**config.mk**
```make
export PLATFORM = ihp-sg13g2
export DESIGN_NAME = mem_port_arbiter
export DESIGN_NICKNAME = d
export VERILOG_FILES = /design/src/rtl/mem_port_arbiter.sv
export SDC_FILE = /design/constraint.sdc
export NUM_CORES = 1
export LEC_CHECK = 0
export ABC_AREA = 1
export BUFFER_PORTS_ARGS = -buffer_cell sg13g2_buf_2
export CELL_PAD_IN_SITES_DETAIL_PLACEMENT = 2
export CELL_PAD_IN_SITES_GLOBAL_PLACEMENT = 2
export CORE_MARGIN = 30
export CORE_UTILIZATION = 34
export DETAILED_ROUTE_END_ITERATION = 8
export GPL_TIMING_DRIVEN = 0
export HOLD_SLACK_MARGIN = 0.15
export PLACE_DENSITY_LB_ADDON = 0.1
export SYNTH_ARGS = -nofsm -noshare
export SYNTH_HDL_FRONTEND = slang
export SYNTH_SLANG_ARGS = --single-unit
```
**constraint.sdc**
```tcl
create_clock -name clk -period 2.2 [get_ports clk]
set_input_delay 0.44 -clock clk [delete_from_list [all_inputs] [get_ports clk]]
set_output_delay 0.44 -clock clk [all_outputs]
set_load 0.02 [all_outputs]
```
**src/rtl/mem_port_arbiter.sv**
```systemverilog
// Arbitrates one single-port memory between instruction fetch (I) and load/store (D).
// Fixed D > I priority with a starvation guard and an ack timeout. Optional MEM_ARB_PERF_EN adds perf counters.
module mem_port_arbiter #(
  parameter int unsigned AW           = 32,
  parameter int unsigned DW           = 32,
  parameter int unsigned STARVE_LIMIT = 4,
  parameter int unsigned TIMEOUT      = 16
) (
  input  logic          clk,
  input  logic          reset,
  input  logic          i_req,
  input  logic [AW-1:0] i_addr,
  output logic [DW-1:0] i_rdata,
  output logic          i_ready,
  input  logic          d_req,
  input  logic          d_we,
  input  logic [AW-1:0] d_addr,
  input  logic [DW-1:0] d_wdata,
  output logic [DW-1:0] d_rdata,
  output logic          d_ready,
  output logic          bus_err,
  output logic          mem_en,
  output logic          mem_we,
  output logic [AW-1:0] mem_addr,
  output logic [DW-1:0] mem_wdata,
  input  logic [DW-1:0] mem_rdata,
  input  logic          mem_ack
`ifdef MEM_ARB_PERF_EN
  ,
  output logic [31:0]   perf_i_cnt,
  output logic [31:0]   perf_d_cnt,
  output logic [31:0]   perf_conflict_cnt
`endif
);

  typedef enum logic [1:0] {IDLE, BUSY, RESP} state_t;

  localparam logic [3:0] STARVE_MAX = 4'(STARVE_LIMIT);
  localparam logic [7:0] TMO_LAST   = 8'(TIMEOUT - 1);

  state_t        state_q, state_d;
  logic          own_d_q, own_d_d;
  logic [3:0]    starve_q, starve_d;
  logic [7:0]    tmo_q, tmo_d;
  logic          en_q, en_d;
  logic          we_q, we_d;
  logic [AW-1:0] addr_q, addr_d;
  logic [DW-1:0] wdata_q, wdata_d;
  logic          err_q, err_d;
  logic [DW-1:0] i_rdata_q, i_rdata_d;
  logic [DW-1:0] d_rdata_q, d_rdata_d;
  logic          grant_i;

  always_comb begin
    state_d   = state_q;
    own_d_d   = own_d_q;
    starve_d  = starve_q;
    tmo_d     = tmo_q;
    en_d      = 1'b0;
    we_d      = we_q;
    addr_d    = addr_q;
    wdata_d   = wdata_q;
    err_d     = err_q;
    i_rdata_d = i_rdata_q;
    d_rdata_d = d_rdata_q;
    grant_i   = 1'b0;
    case (state_q)
      IDLE: begin
        if (i_req || d_req) begin
          grant_i = i_req && (!d_req || starve_q == STARVE_MAX);
          own_d_d = !grant_i;
          en_d    = 1'b1;
          tmo_d   = '0;
          err_d   = 1'b0;
          state_d = BUSY;
          if (grant_i) begin
            starve_d = '0;
            addr_d   = i_addr;
            we_d     = 1'b0;
            wdata_d  = '0;
          end else begin
            // I only accrues starvation when it actually lost to D
            if (i_req && starve_q != STARVE_MAX) starve_d = starve_q + 4'd1;
            addr_d  = d_addr;
            we_d    = d_we;
            wdata_d = d_wdata;
          end
        end
      end
      BUSY: begin
        if (mem_ack) begin
          state_d = RESP;
          if (own_d_q) d_rdata_d = we_q ? '0 : mem_rdata;
          else         i_rdata_d = mem_rdata;
        end else if (tmo_q == TMO_LAST) begin
          state_d = RESP;
          err_d   = 1'b1;
          if (own_d_q) d_rdata_d = '0;
          else         i_rdata_d = '0;
        end else begin
          tmo_d = tmo_q + 8'd1;
        end
      end
      RESP: begin
        state_d = IDLE;
        tmo_d   = '0;
      end
      default: state_d = IDLE;
    endcase
  end

  always_ff @(posedge clk or negedge reset) begin
    if (!reset) begin
      state_q   <= IDLE;
      own_d_q   <= 1'b0;
      starve_q  <= '0;
      tmo_q     <= '0;
      en_q      <= 1'b0;
      we_q      <= 1'b0;
      addr_q    <= '0;
      wdata_q   <= '0;
      err_q     <= 1'b0;
      i_rdata_q <= '0;
      d_rdata_q <= '0;
    end else begin
      state_q   <= state_d;
      own_d_q   <= own_d_d;
      starve_q  <= starve_d;
      tmo_q     <= tmo_d;
      en_q      <= en_d;
      we_q      <= we_d;
      addr_q    <= addr_d;
      wdata_q   <= wdata_d;
      err_q     <= err_d;
      i_rdata_q <= i_rdata_d;
      d_rdata_q <= d_rdata_d;
    end
  end

  assign i_ready   = (state_q == RESP) && !own_d_q;
  assign d_ready   = (state_q == RESP) && own_d_q;
  assign bus_err   = (state_q == RESP) && err_q;
  assign i_rdata   = i_rdata_q;
  assign d_rdata   = d_rdata_q;
  assign mem_en    = en_q;
  assign mem_we    = we_q;
  assign mem_addr  = addr_q;
  assign mem_wdata = wdata_q;

`ifdef MEM_ARB_PERF_EN
  logic [31:0] perf_i_q, perf_i_d;
  logic [31:0] perf_d_q, perf_d_d;
  logic [31:0] perf_c_q, perf_c_d;

  always_comb begin
    perf_i_d = perf_i_q;
    perf_d_d = perf_d_q;
    perf_c_d = perf_c_q;
    if (i_ready) perf_i_d = perf_i_q + 32'd1;
    if (d_ready) perf_d_d = perf_d_q + 32'd1;
    if (state_q == IDLE && i_req && d_req) perf_c_d = perf_c_q + 32'd1;
  end

  always_ff @(posedge clk or negedge reset) begin
    if (!reset) begin
      perf_i_q <= '0;
      perf_d_q <= '0;
      perf_c_q <= '0;
    end else begin
      perf_i_q <= perf_i_d;
      perf_d_q <= perf_d_d;
      perf_c_q <= perf_c_d;
    end
  end

  assign perf_i_cnt        = perf_i_q;
  assign perf_d_cnt        = perf_d_q;
  assign perf_conflict_cnt = perf_c_q;
`endif

endmodule

```
==> out/results.ini, run 1 <==
[critical_path]
crit_required_ns=2.45
startpoint_type=register
crit_fanout=8
endpoint=d_rdata[27]$_DFFE_PN0P_
cp.arrival_ns=2.05
cp-startpoint=tmo_q[0]$_DFFE_PN0P_
worstSetupPathType=reg2reg
reg2reg_slack_ns=0.40
endpoint_kind=register
timing.rr.start=tmo_q[0]$_DFFE_PN0P_
cpPeakStageDelay_ns=0.26
crit_slowest_cell=buf_1
r2r_end=d_rdata[27]$_DFFE_PN0P_
reg2reg_depth=10
cp_cell_sequence=nand2_2 -> nor3_2 -> nand2_2 -> a21oi_2 -> buf_8 -> buf_1 -> buf_8 -> buf_1 -> nand3_1 -> nand2_1

[sta]
maxSlewViolCount=0
min_period_over_period_pct=81.9
drv_fanout=1
slew_headroom_pct=87.8
rsz0062_at_grt=no
max_freq_ghz=0.555
setup_ws_ns=0.398
fin_crit_ns=1.80
hold_ws_ns=0.246
clock_skew_ns=0.00531
finalHoldViolCount=0
setup_viol=0
max_slew.worst_pin.slew_ns=0.305

[pwr]
finalPower_w=0.0120
leakagePower_nw=1320
ir_worst_vdd_uv=9780
power_density_mw_per_mm2=701

[clock_network]
postCtsSetupBuffers=0
cts_tree=built
cts_made_buffers=49
cts_resized=0
clk_path_buf_depth=3
htreeDepth=5
cts_root_buf=buf_8
clkSlewWorstSetupHoldPaths_ns=0.02
cts_sinks=146
ctsHoldBuffers=0
clk_latency_ns=0.37

[placed_design]
dp_hpwl_um=34200
dp.cells=1153
io_buffers=265
place_ws_ns=0.220
finalWeightedCongestion=0.588

[global_routing]
grt.overflow.total=0
grt_max_degree=17
grt_pass1_vias=7673
grt_pass1_wl_um=60500
track_usage_pct=8.48
antenna_found_initial=0

[drt]
dr.pass1.iters=4
wl_metal2_um=21100
postRouteAntennaNets=0
via_per_inst=5.37
avgRoutedWirePerCell_um=34.1
vias=6527
drc_errors=0
top_layer=Metal5
wl_metal4_um=284
drt_iter0_markers=195
drt-total-wl_um=41500
metal3WireLength_um=20100

[floorplanning]
start_util_pct=34.2
io_pins=267
dieArea_mm2=0.0641
fp.coreArea_mm2=0.0371
die_h_um=253
num_rows=51
taps=0
die_width_um=253

[finish]
final_nets=1338
diodes=0
drive_gt1_share_pct=33.2
fin_cells=1216
area_delta_synth_final_pct=35.5

[synthesis]
yosysUniqueCellTypes=17
seq_area_frac_synth_pct=56.4
syn_inst=817
synth_area_per_cell_um2=15.5
synthesis.area_mm2=0.0127
ys_seq_elements=146
yosysWarnings=1
syn_nets=951

[hold_path]
hp-class=in2reg

[run_status]
violations=max-fanout violations
status=complete, but fails checks

[run]
maxCapViolCount=0

## area by class of cell
type	count	area [µm²]
Buffer	51	582
Clock buffer	49	1500
Clock inverter	14	76.2
Fill cell	2465	19900
Inverter	89	486
Multi-Input combinational cell	531	4460
Sequential cell	146	7150
Timing Repair Buffer	336	2920
## stage by stage
step / TNS [ns] / instance area [µm²] / utilization (%)
floorplan: 0 / 12700 / -
global placement: -58.50 / 15100 / 40.7
detailed placement: 0 / 15600 / 42.0
CTS: 0 / 17200 / 46.3
global route: 0 / 17200 / 46.3
finish: 0 / 17200 / 46.3
## cell usage in the layout, fill, tap and decap left out, drive strengths merged
cell type	synthesis	layout
buf	51	436
nor3	5	5
nor2	75	75
o21ai	45	45
dfrbpq	146	146
nor2b	3	3
nand2	260	260
nand2b	3	3
inv	89	103
a21oi	73	73
nand3	67	67
## metal layers
| layer | global-route usage [%] | vias up |
|---|---|---|
| Metal3 | 14.8 | 19 |
| Metal5 | 0 | - |
| Metal2 | 19.6 | 3039 |
| Metal1 | - | 3467 |
| Metal4 | 0 | 2 |
## kinds of logic (layout without fill, tap and decap cells)
family / after synthesis / in the layout / share of synthesized area [%]
and+or+nand+nor: 413 / 413 / 26.7
buffers and inverters: 140 / 539 / 8.43
AOI/OAI and AO/OA: 118 / 118 / 8.48
DFF: 146 / 146 / 56.4
## worst max-delay path: cells and delay by family, from the launching register on
family,cells,cell delay (ns)
buffers and inverters,4,0.73
flip-flops,1,0.20
AO/OA/AOI/OAI,1,0.15
AND/OR/NAND/NOR,5,0.61
## worst min path at each step
stage,from,to,slack (ns),cells past startpoint
after detailed placement,i_rdata[12]$_DFFE_PN0P_,i_rdata[12]$_DFFE_PN0P_,0.28,2
after global placement,i_rdata[9]$_DFFE_PN0P_,i_rdata[9]$_DFFE_PN0P_,0.27,2
after global routing,i_addr[29],mem_addr[29]$_DFFE_PN0P_,0.22,3
final,d_wdata[2],mem_wdata[2]$_DFFE_PN0P_,0.25,3
after CTS,i_addr[30],mem_addr[30]$_DFFE_PN0P_,0.22,3
after floorplan,tmo_q[3]$_DFFE_PN0P_,tmo_q[3]$_DFFE_PN0P_,0.27,2
## cell usage after synthesis, drive strengths merged
cell type,n,area [µm²]
inv,89,486
nor2b,3,27.2
nor2,75,544
buf,51,582
a21oi,73,668
o21ai,45,408
nand3,67,608
nand2,260,2130
nand2b,3,27.2
dfrbpq,146,7150
nor3,5,52.6
## registers in the layout, indices dropped and copies added, names as in the netlist
| signal | count |
|---|---|
| state_q | 2 |
| mem_en | 1 |
| err_q | 1 |
| d_rdata | 32 |
| i_rdata | 32 |
| mem_wdata | 32 |
| mem_addr | 32 |
| tmo_q | 8 |
| mem_we | 1 |
| own_d_q | 1 |
| starve_q | 4 |
## where the power goes
part           internal (W)  switching [W]  total (W)
clock               0.00217       0.000976    0.00315
combinational       0.00125        0.00222    0.00347
sequential          0.00506       0.000376    0.00543
total               0.00848        0.00357     0.0120
Power figures use the tool's default switching activity.
==> run 2, diff against run 1 <==
--- a/config.mk
+++ b/config.mk
@@ -5,12 +5,12 @@
 export SDC_FILE = /design/constraint.sdc
 export NUM_CORES = 1
 export LEC_CHECK = 0
-export ABC_AREA = 1
+export ABC_AREA = 0
 export BUFFER_PORTS_ARGS = -buffer_cell sg13g2_buf_2
 export CELL_PAD_IN_SITES_DETAIL_PLACEMENT = 2
 export CELL_PAD_IN_SITES_GLOBAL_PLACEMENT = 2
 export CORE_MARGIN = 30
-export CORE_UTILIZATION = 34
+export CORE_UTILIZATION = 33
 export DETAILED_ROUTE_END_ITERATION = 8
 export GPL_TIMING_DRIVEN = 0
 export HOLD_SLACK_MARGIN = 0.15
==> constraint.sdc (replaced) <==
create_clock -name clk -period 1.7 [get_ports clk]
set_input_delay 0.34 -clock clk [delete_from_list [all_inputs] [get_ports clk]]
set_output_delay 0.34 -clock clk [all_outputs]
set_load 0.02 [all_outputs]
==> run 2 against run 1 <==
The run still ends with max-fanout violations unresolved. Area after synthesis down 1.7%. Synthesized cell count down 21%. Final cell count down 8.4%. Clock skew about the same. Utilization up 2.1 points. Critical path type unchanged.
==> out/results.ini, run 2 <==
[sta]
hold_ws_ns=0.189
finalSetupTns_ns=0
min_period_over_period_pct=94.7
slew_headroom_pct=87.1
maxSlewViolCount=0
setup_viol=0
max_freq_ghz=0.621
clock_skew_ns=0.00528
finalHoldViolCount=0
max_slew.worst_pin.slew_ns=0.324
fin_crit_ns=1.61
drv_fanout=1
setup_ws_ns=0.0905
rsz0062_at_grt=yes

[synthesis]
post-synth-top-area-fraction_pct=57.4
ys_seq_elements=146
synth_common_cells=dfrbpq_1 (146), nand2_1 (104), and2_1 (73)
synth_area_per_cell_um2=19.2
yosysUniqueCellTypes=36
yosysWarnings=1
synth.most_common_cell=dfrbpq_1
synthTopCellsByArea=dfrbpq_1 (57%), a21o_1 (7.1%), nand2_1 (6.1%)
seq_area_frac_synth_pct=57.4
yosysTopAreaCell=dfrbpq_1
syn_inst=648
synthesis.area_mm2=0.0125
synth_ff_type=dfrbpq_1
syn_nets=782

[placed_design]
place_ws_ns=-0.303
finalWeightedCongestion=0.580
io_buffers=265
dp_hpwl_um=34000

[critical_path]
crit_family=buffers and inverters
endpoint=mem_addr[18]$_DFFE_PN0P_
path_buf_inv=10
worstSetupPathType=reg2reg
startpoint_type=register
r2r_end=mem_addr[18]$_DFFE_PN0P_
endpoint_kind=register
crit_required_ns=1.94
cp-startpoint=state_q[0]$_DFFE_PN0P_
crit_fanout=8
cpPeakStageDelay_ns=0.18
crit_cells=14
cp_cell_sequence=buf_8 -> buf_2 -> nor2_2 -> buf_8 -> buf_4 -> nand2b_2 -> buf_4 -> inv_4 -> buf_8 -> buf_4 -> buf_4 -> buf_4 -> nand2_1 -> o21ai_1
crit_slowest_cell=dfrbpq_1
cp.arrival_ns=1.85
cp_common_cell=buf_4
reg2reg_slack_ns=0.09
reg2reg_depth=14
timing.rr.start=state_q[0]$_DFFE_PN0P_

[drt]
postRouteAntennaNets=0
metal3WireLength_um=18400
via_per_inst=5.84
wl_metal4_um=515
drt-total-wl_um=43100
drt_iter0_markers=322
wl_metal2_um=24200
dr.pass1.iters=4
vias=6510
drc_errors=0
avgRoutedWirePerCell_um=38.7

[clock_network]
cts_tree=built
clk_path_buf_depth=3
cts_made_buffers=49
clk_latency_ns=0.37
postCtsSetupBuffers=0
htreeDepth=5
cts_root_buf=buf_8
cts_sinks=146
clkSlewWorstSetupHoldPaths_ns=0.03

[pwr]
clock_power_share_pct=24.6
power_frac_seq_pct=44.3
power_switching_w=0.00470
finalPower_w=0.0165
internal_power_w=0.0118
power_density_mw_per_mm2=914
swShare_pct=28.4
leakagePower_nw=1340
pwr-share-comb_pct=31.1
ir_worst_vdd_uv=13800

[finish]
diodes=0
area_delta_synth_final_pct=45.1
drive_gt1_share_pct=33.8
multi_input_area_mm2=0.00433
final_common_cell=buf_2
n_fill_cell=2338
regArea_mm2=0.00715
final_nets=1236
final_cell_mix=buf_2 (280), dfrbpq_1 (146), nand2_1 (104)

[floorplanning]
num_rows=51
die_h_um=254
taps=0
start_util_pct=33.3
die_width_um=254
dieArea_mm2=0.0647
io_pins=267
fp.coreArea_mm2=0.0374

[global_routing]
grt_pass1_wl_um=62200
grt.overflow.total=0
grt_pass1_vias=7288
track_usage_pct=8.73
antenna_found_initial=0
grt_max_degree=17

[run]
maxCapViolCount=0

[run_status]
violations=max-fanout violations
status=complete, but fails checks

[hold_path]
hp-class=in2reg

-- run 2: cell count changes after synthesis, sizes merged, moves of 5 or more --
cell   change
a21o      +71
a22oi     +33
nand3     -61
nand2    -156
and2      +73
inv       -81
a21oi     -68
nor2      -63
and3      +33
o21ai     +25
buf        +5
-- run 2: cell type report --
class / count / share of cell area (%)
clock inverters: 14 / 0.421
repair buffers: 403 / 22.3
clock buffers: 49 / 8.32
multi-input cells: 438 / 23.9
plain buffers: 56 / 5.19
inverters: 8 / 0.281
flip-flops and latches: 146 / 39.6
-- run 2: how the worst min path moves through the flow --
stage,slack (ns),end,cells past startpoint,startpoint
floorplan,0.27,tmo_q[3]$_DFFE_PN0P_,2,tmo_q[3]$_DFFE_PN0P_
global placement,0.27,mem_wdata[9]$_DFFE_PN0P_,2,mem_wdata[9]$_DFFE_PN0P_
detailed placement,0.28,mem_wdata[9]$_DFFE_PN0P_,2,mem_wdata[9]$_DFFE_PN0P_
CTS,0.17,d_rdata[20]$_DFFE_PN0P_,3,mem_rdata[20]
global route,0.17,d_rdata[19]$_DFFE_PN0P_,3,mem_rdata[19]
finish,0.19,starve_q[2]$_DFFE_PN0P_,3,d_req
-- run 2: power by group through the flow --
stage	clock, W	combinational (W)	sequential, W
global route	0.00429	0.00560	0.00744
CTS	0.00411	0.00520	0.00733
detailed placement	0	0.00508	0.00735
finish	0.00407	0.00514	0.00732
global placement	0	0.00474	0.00731
floorplan	0	0.00199	0.00803
-- run 2: worst min-delay path: cells and delay by family --
family	cells	cell delay (ns)
and+or+nand+nor	1	0.04
AOI/OAI and AO/OA	1	0.06
buffers and inverters	1	0.08
-- run 2: cell families after synthesis --
family / share of synthesized area [%]
and+or+nand+nor: 18.4
AOI/OAI and AO/OA: 15.8
DFF: 57.4
buffers and inverters: 7.89
xor gates and xnor gates: 0.233
muxes: 0.291
-- run 2: through the flow --
| stage | util, % | instance area (µm²) | instances |
|---|---|---|---|
| after floorplan | - | 12500 | 648 |
| after CTS | 48.3 | 18100 | 1114 |
| after detailed placement | 41.2 | 15400 | 986 |
| final | 48.4 | 18100 | 1114 |
| after global placement | 39.8 | 14900 | 913 |
| after global routing | 48.4 | 18100 | 1114 |
-- run 2: per-layer routing --
metal / vias to the layer above / share of wire, % / global-route usage [%]
Metal5: - / 0 / 0
Metal4: 0 / 1.2 / 0.166
Metal3: 63 / 43 / 13.3
Metal2: 3184 / 56 / 22.5
Metal1: 3263 / - / -
-- run 2: what timing repair did --
item / 4_1_cts / 5_1_grt
setup endpoints to repair: 37 / 30
pin swaps: 0 / 0
gates resized for setup: 8 / 5
hold buffers: 65 / 0
endpoints found under the hold margin: 65 / 0
==> run 3, diff against run 2 <==
--- a/config.mk
+++ b/config.mk
@@ -10,7 +10,7 @@
 export CELL_PAD_IN_SITES_DETAIL_PLACEMENT = 2
 export CELL_PAD_IN_SITES_GLOBAL_PLACEMENT = 2
 export CORE_MARGIN = 30
-export CORE_UTILIZATION = 33
+export CORE_UTILIZATION = 36
 export DETAILED_ROUTE_END_ITERATION = 8
 export GPL_TIMING_DRIVEN = 0
 export HOLD_SLACK_MARGIN = 0.15
==> constraint.sdc (replaced) <==
create_clock -name clk -period 1.9 [get_ports clk]
set_input_delay 0.38 -clock clk [delete_from_list [all_inputs] [get_ports clk]]
set_output_delay 0.38 -clock clk [all_outputs]
set_load 0.02 [all_outputs]
==> run 3 against run 2 <==
The flow still finishes with violations (max-fanout violations). Clock skew about the same. Via count down 3.1%. Total power down 11%. Final cell count down 5.7%. Sequential power down 11%. Worst setup slack better by 0.056 ns. Combinational power down 13%. Largest cell class unchanged. Largest power group unchanged.
==> out/results.ini, run 3 (same netlist as run 2, synthesis figures left out) <==
[run_status]
status=complete, but fails checks
violations=max-fanout violations

[sta]
finalSetupTns_ns=0
drv_fanout=1
clock_skew_ns=0.00491
finalHoldViolCount=0
maxSlewViolCount=0
fin_crit_ns=1.75
max_slew.worst_pin.slew_ns=0.323
slew_headroom_pct=87.1
setup_viol=0
min_period_over_period_pct=92.3
max_freq_ghz=0.570
rsz0062_at_grt=no

[global_routing]
antenna_found_initial=0
grt_max_degree=17
grt.overflow.total=0
grt_pass1_vias=7067
track_usage_pct=9.01
grt_pass1_wl_um=60400

[finish]
fin_area_mm2=0.0170
final_common_cell=buf_2
area_delta_synth_final_pct=36.7
fin_cells=1051
drive_gt1_share_pct=35.5
final_nets=1173
final_cell_mix=buf_2 (282), dfrbpq_1 (146), nand2_1 (104)
diodes=0

[placed_design]
finalWeightedCongestion=0.593
dp.cells=984
place_area_mm2=0.0154
dp_hpwl_um=34300
io_buffers=265

[floorplanning]
start_util_pct=36.2
die_h_um=246
num_rows=49
die_width_um=246
io_pins=267
taps=0
dieArea_mm2=0.0606
fp.coreArea_mm2=0.0344

[hold_path]
holdPathEnd=mem_addr[22]$_DFFE_PN0P_
min_delay_path_depth=3
hp-class=in2reg
hold_start=d_addr[22]

[run]
maxCapViolCount=0

[clock_network]
htreeDepth=5
clkSlewWorstSetupHoldPaths_ns=0.03
cts_made_buffers=49
cts_root_buf=buf_8
cts_sinks=146
clk_latency_ns=0.37
clk_path_buf_depth=3
cts_tree=built
postCtsSetupBuffers=0

[critical_path]
reg2reg_slack_ns=0.15
reg2reg_depth=10
cp.arrival_ns=2.00
cp-startpoint=starve_q[2]$_DFFE_PN0P_
cpPeakStageDelay_ns=0.25
endpoint_kind=register
startpoint_type=register
r2r_end=mem_addr[20]$_DFFE_PN0P_
crit_required_ns=2.14
timing.rr.start=starve_q[2]$_DFFE_PN0P_
crit_slowest_cell=buf_1
cp_cell_sequence=nor2b_2 -> a21o_1 -> buf_4 -> and2_1 -> buf_4 -> buf_8 -> buf_1 -> buf_8 -> buf_1 -> o21ai_1
crit_fanout=8
crit_family=buffers and inverters
path_buf_inv=6
worstSetupPathType=reg2reg

[pwr]
clock_power_share_pct=24.9
power_switching_w=0.00421
ir_worst_vdd_uv=10900
pwr-share-comb_pct=30.5
internal_power_w=0.0105
power_frac_seq_pct=44.5
power_density_mw_per_mm2=863
swShare_pct=28.7
leakagePower_nw=1190

[drt]
drt-total-wl_um=41900
via_per_inst=6.00
vias=6305
dr.pass1.iters=4
drc_errors=0
postRouteAntennaNets=0
drt_iter0_markers=312
avgRoutedWirePerCell_um=39.9

run 3: cell count changes in the layout (fill, tap and decap cells not counted), sizes merged:
cell	delta
dlygate4sd3	-61
buf	-2
run 3: tightest hold or removal path, delay by kind of cell:
kind / cells / cell delay [ns]
AOI/OAI and AO/OA: 1 / 0.05
and+or+nand+nor: 1 / 0.03
buffers and inverters: 1 / 0.06
run 3: layout make-up:
class,instances,area [µm²]
Clock buffer,49,1500
Fill cell,2187,17400
Buffer,56,933
Sequential cell,146,7150
Inverter,8,50.8
Timing Repair Buffer,340,2990
Clock inverter,14,76.2
Multi-Input combinational cell,438,4330
run 3: per-stage QoR:
stage / total power (W) / util (%) / setup slack [ns] / hold slack, ns
floorplan: 0.00897 / - / 0.697 / 0.273
global placement: 0.0108 / 43.2 / -0.585 / 0.271
detailed placement: 0.0111 / 44.7 / -0.116 / 0.278
CTS: 0.0148 / 49.3 / 0.0798 / 0.152
global route: 0.0154 / 49.5 / 0.0264 / 0.151
finish: 0.0147 / 49.5 / 0.146 / 0.179
run 3: timing repair:
item                                   4_1_cts  5_1_grt
cloned                                       0        0
resized for setup                            3        2
endpoints found under the hold margin        0        4
hold buffers                                 0        4
setup endpoints to repair                   16       21
run 3: power by group through the flow:
stage	registers [W]	logic (W)	clock network, W
floorplan	0.00719	0.00178	0
global placement	0.00654	0.00423	0
detailed placement	0.00658	0.00454	0
CTS	0.00656	0.00457	0.00370
global route	0.00666	0.00489	0.00387
finish	0.00655	0.00449	0.00367
run 3: how the worst max path moves through the flow:
stage                                     endpoint  slack, ns  cells after the start
after floorplan           mem_addr[10]$_DFFE_PN0P_       0.70                      9
after global placement    mem_addr[30]$_DFFE_PN0P_      -0.59                      1
after detailed placement  mem_addr[25]$_DFFE_PN0P_      -0.12                     14
after CTS                 mem_addr[20]$_DFFE_PN0P_       0.08                     14
after global routing      mem_addr[20]$_DFFE_PN0P_       0.03                     14
final                     mem_addr[20]$_DFFE_PN0P_       0.15                     10
run 3: layer usage:
metal   vias to the layer above  track usage (%)  wire, µm
Metal5                        -                0         0
Metal4                        0            0.156       694
Metal3                       61             14.2     18600
Metal2                     3113             22.5     22700
Metal1                     3131                -         -
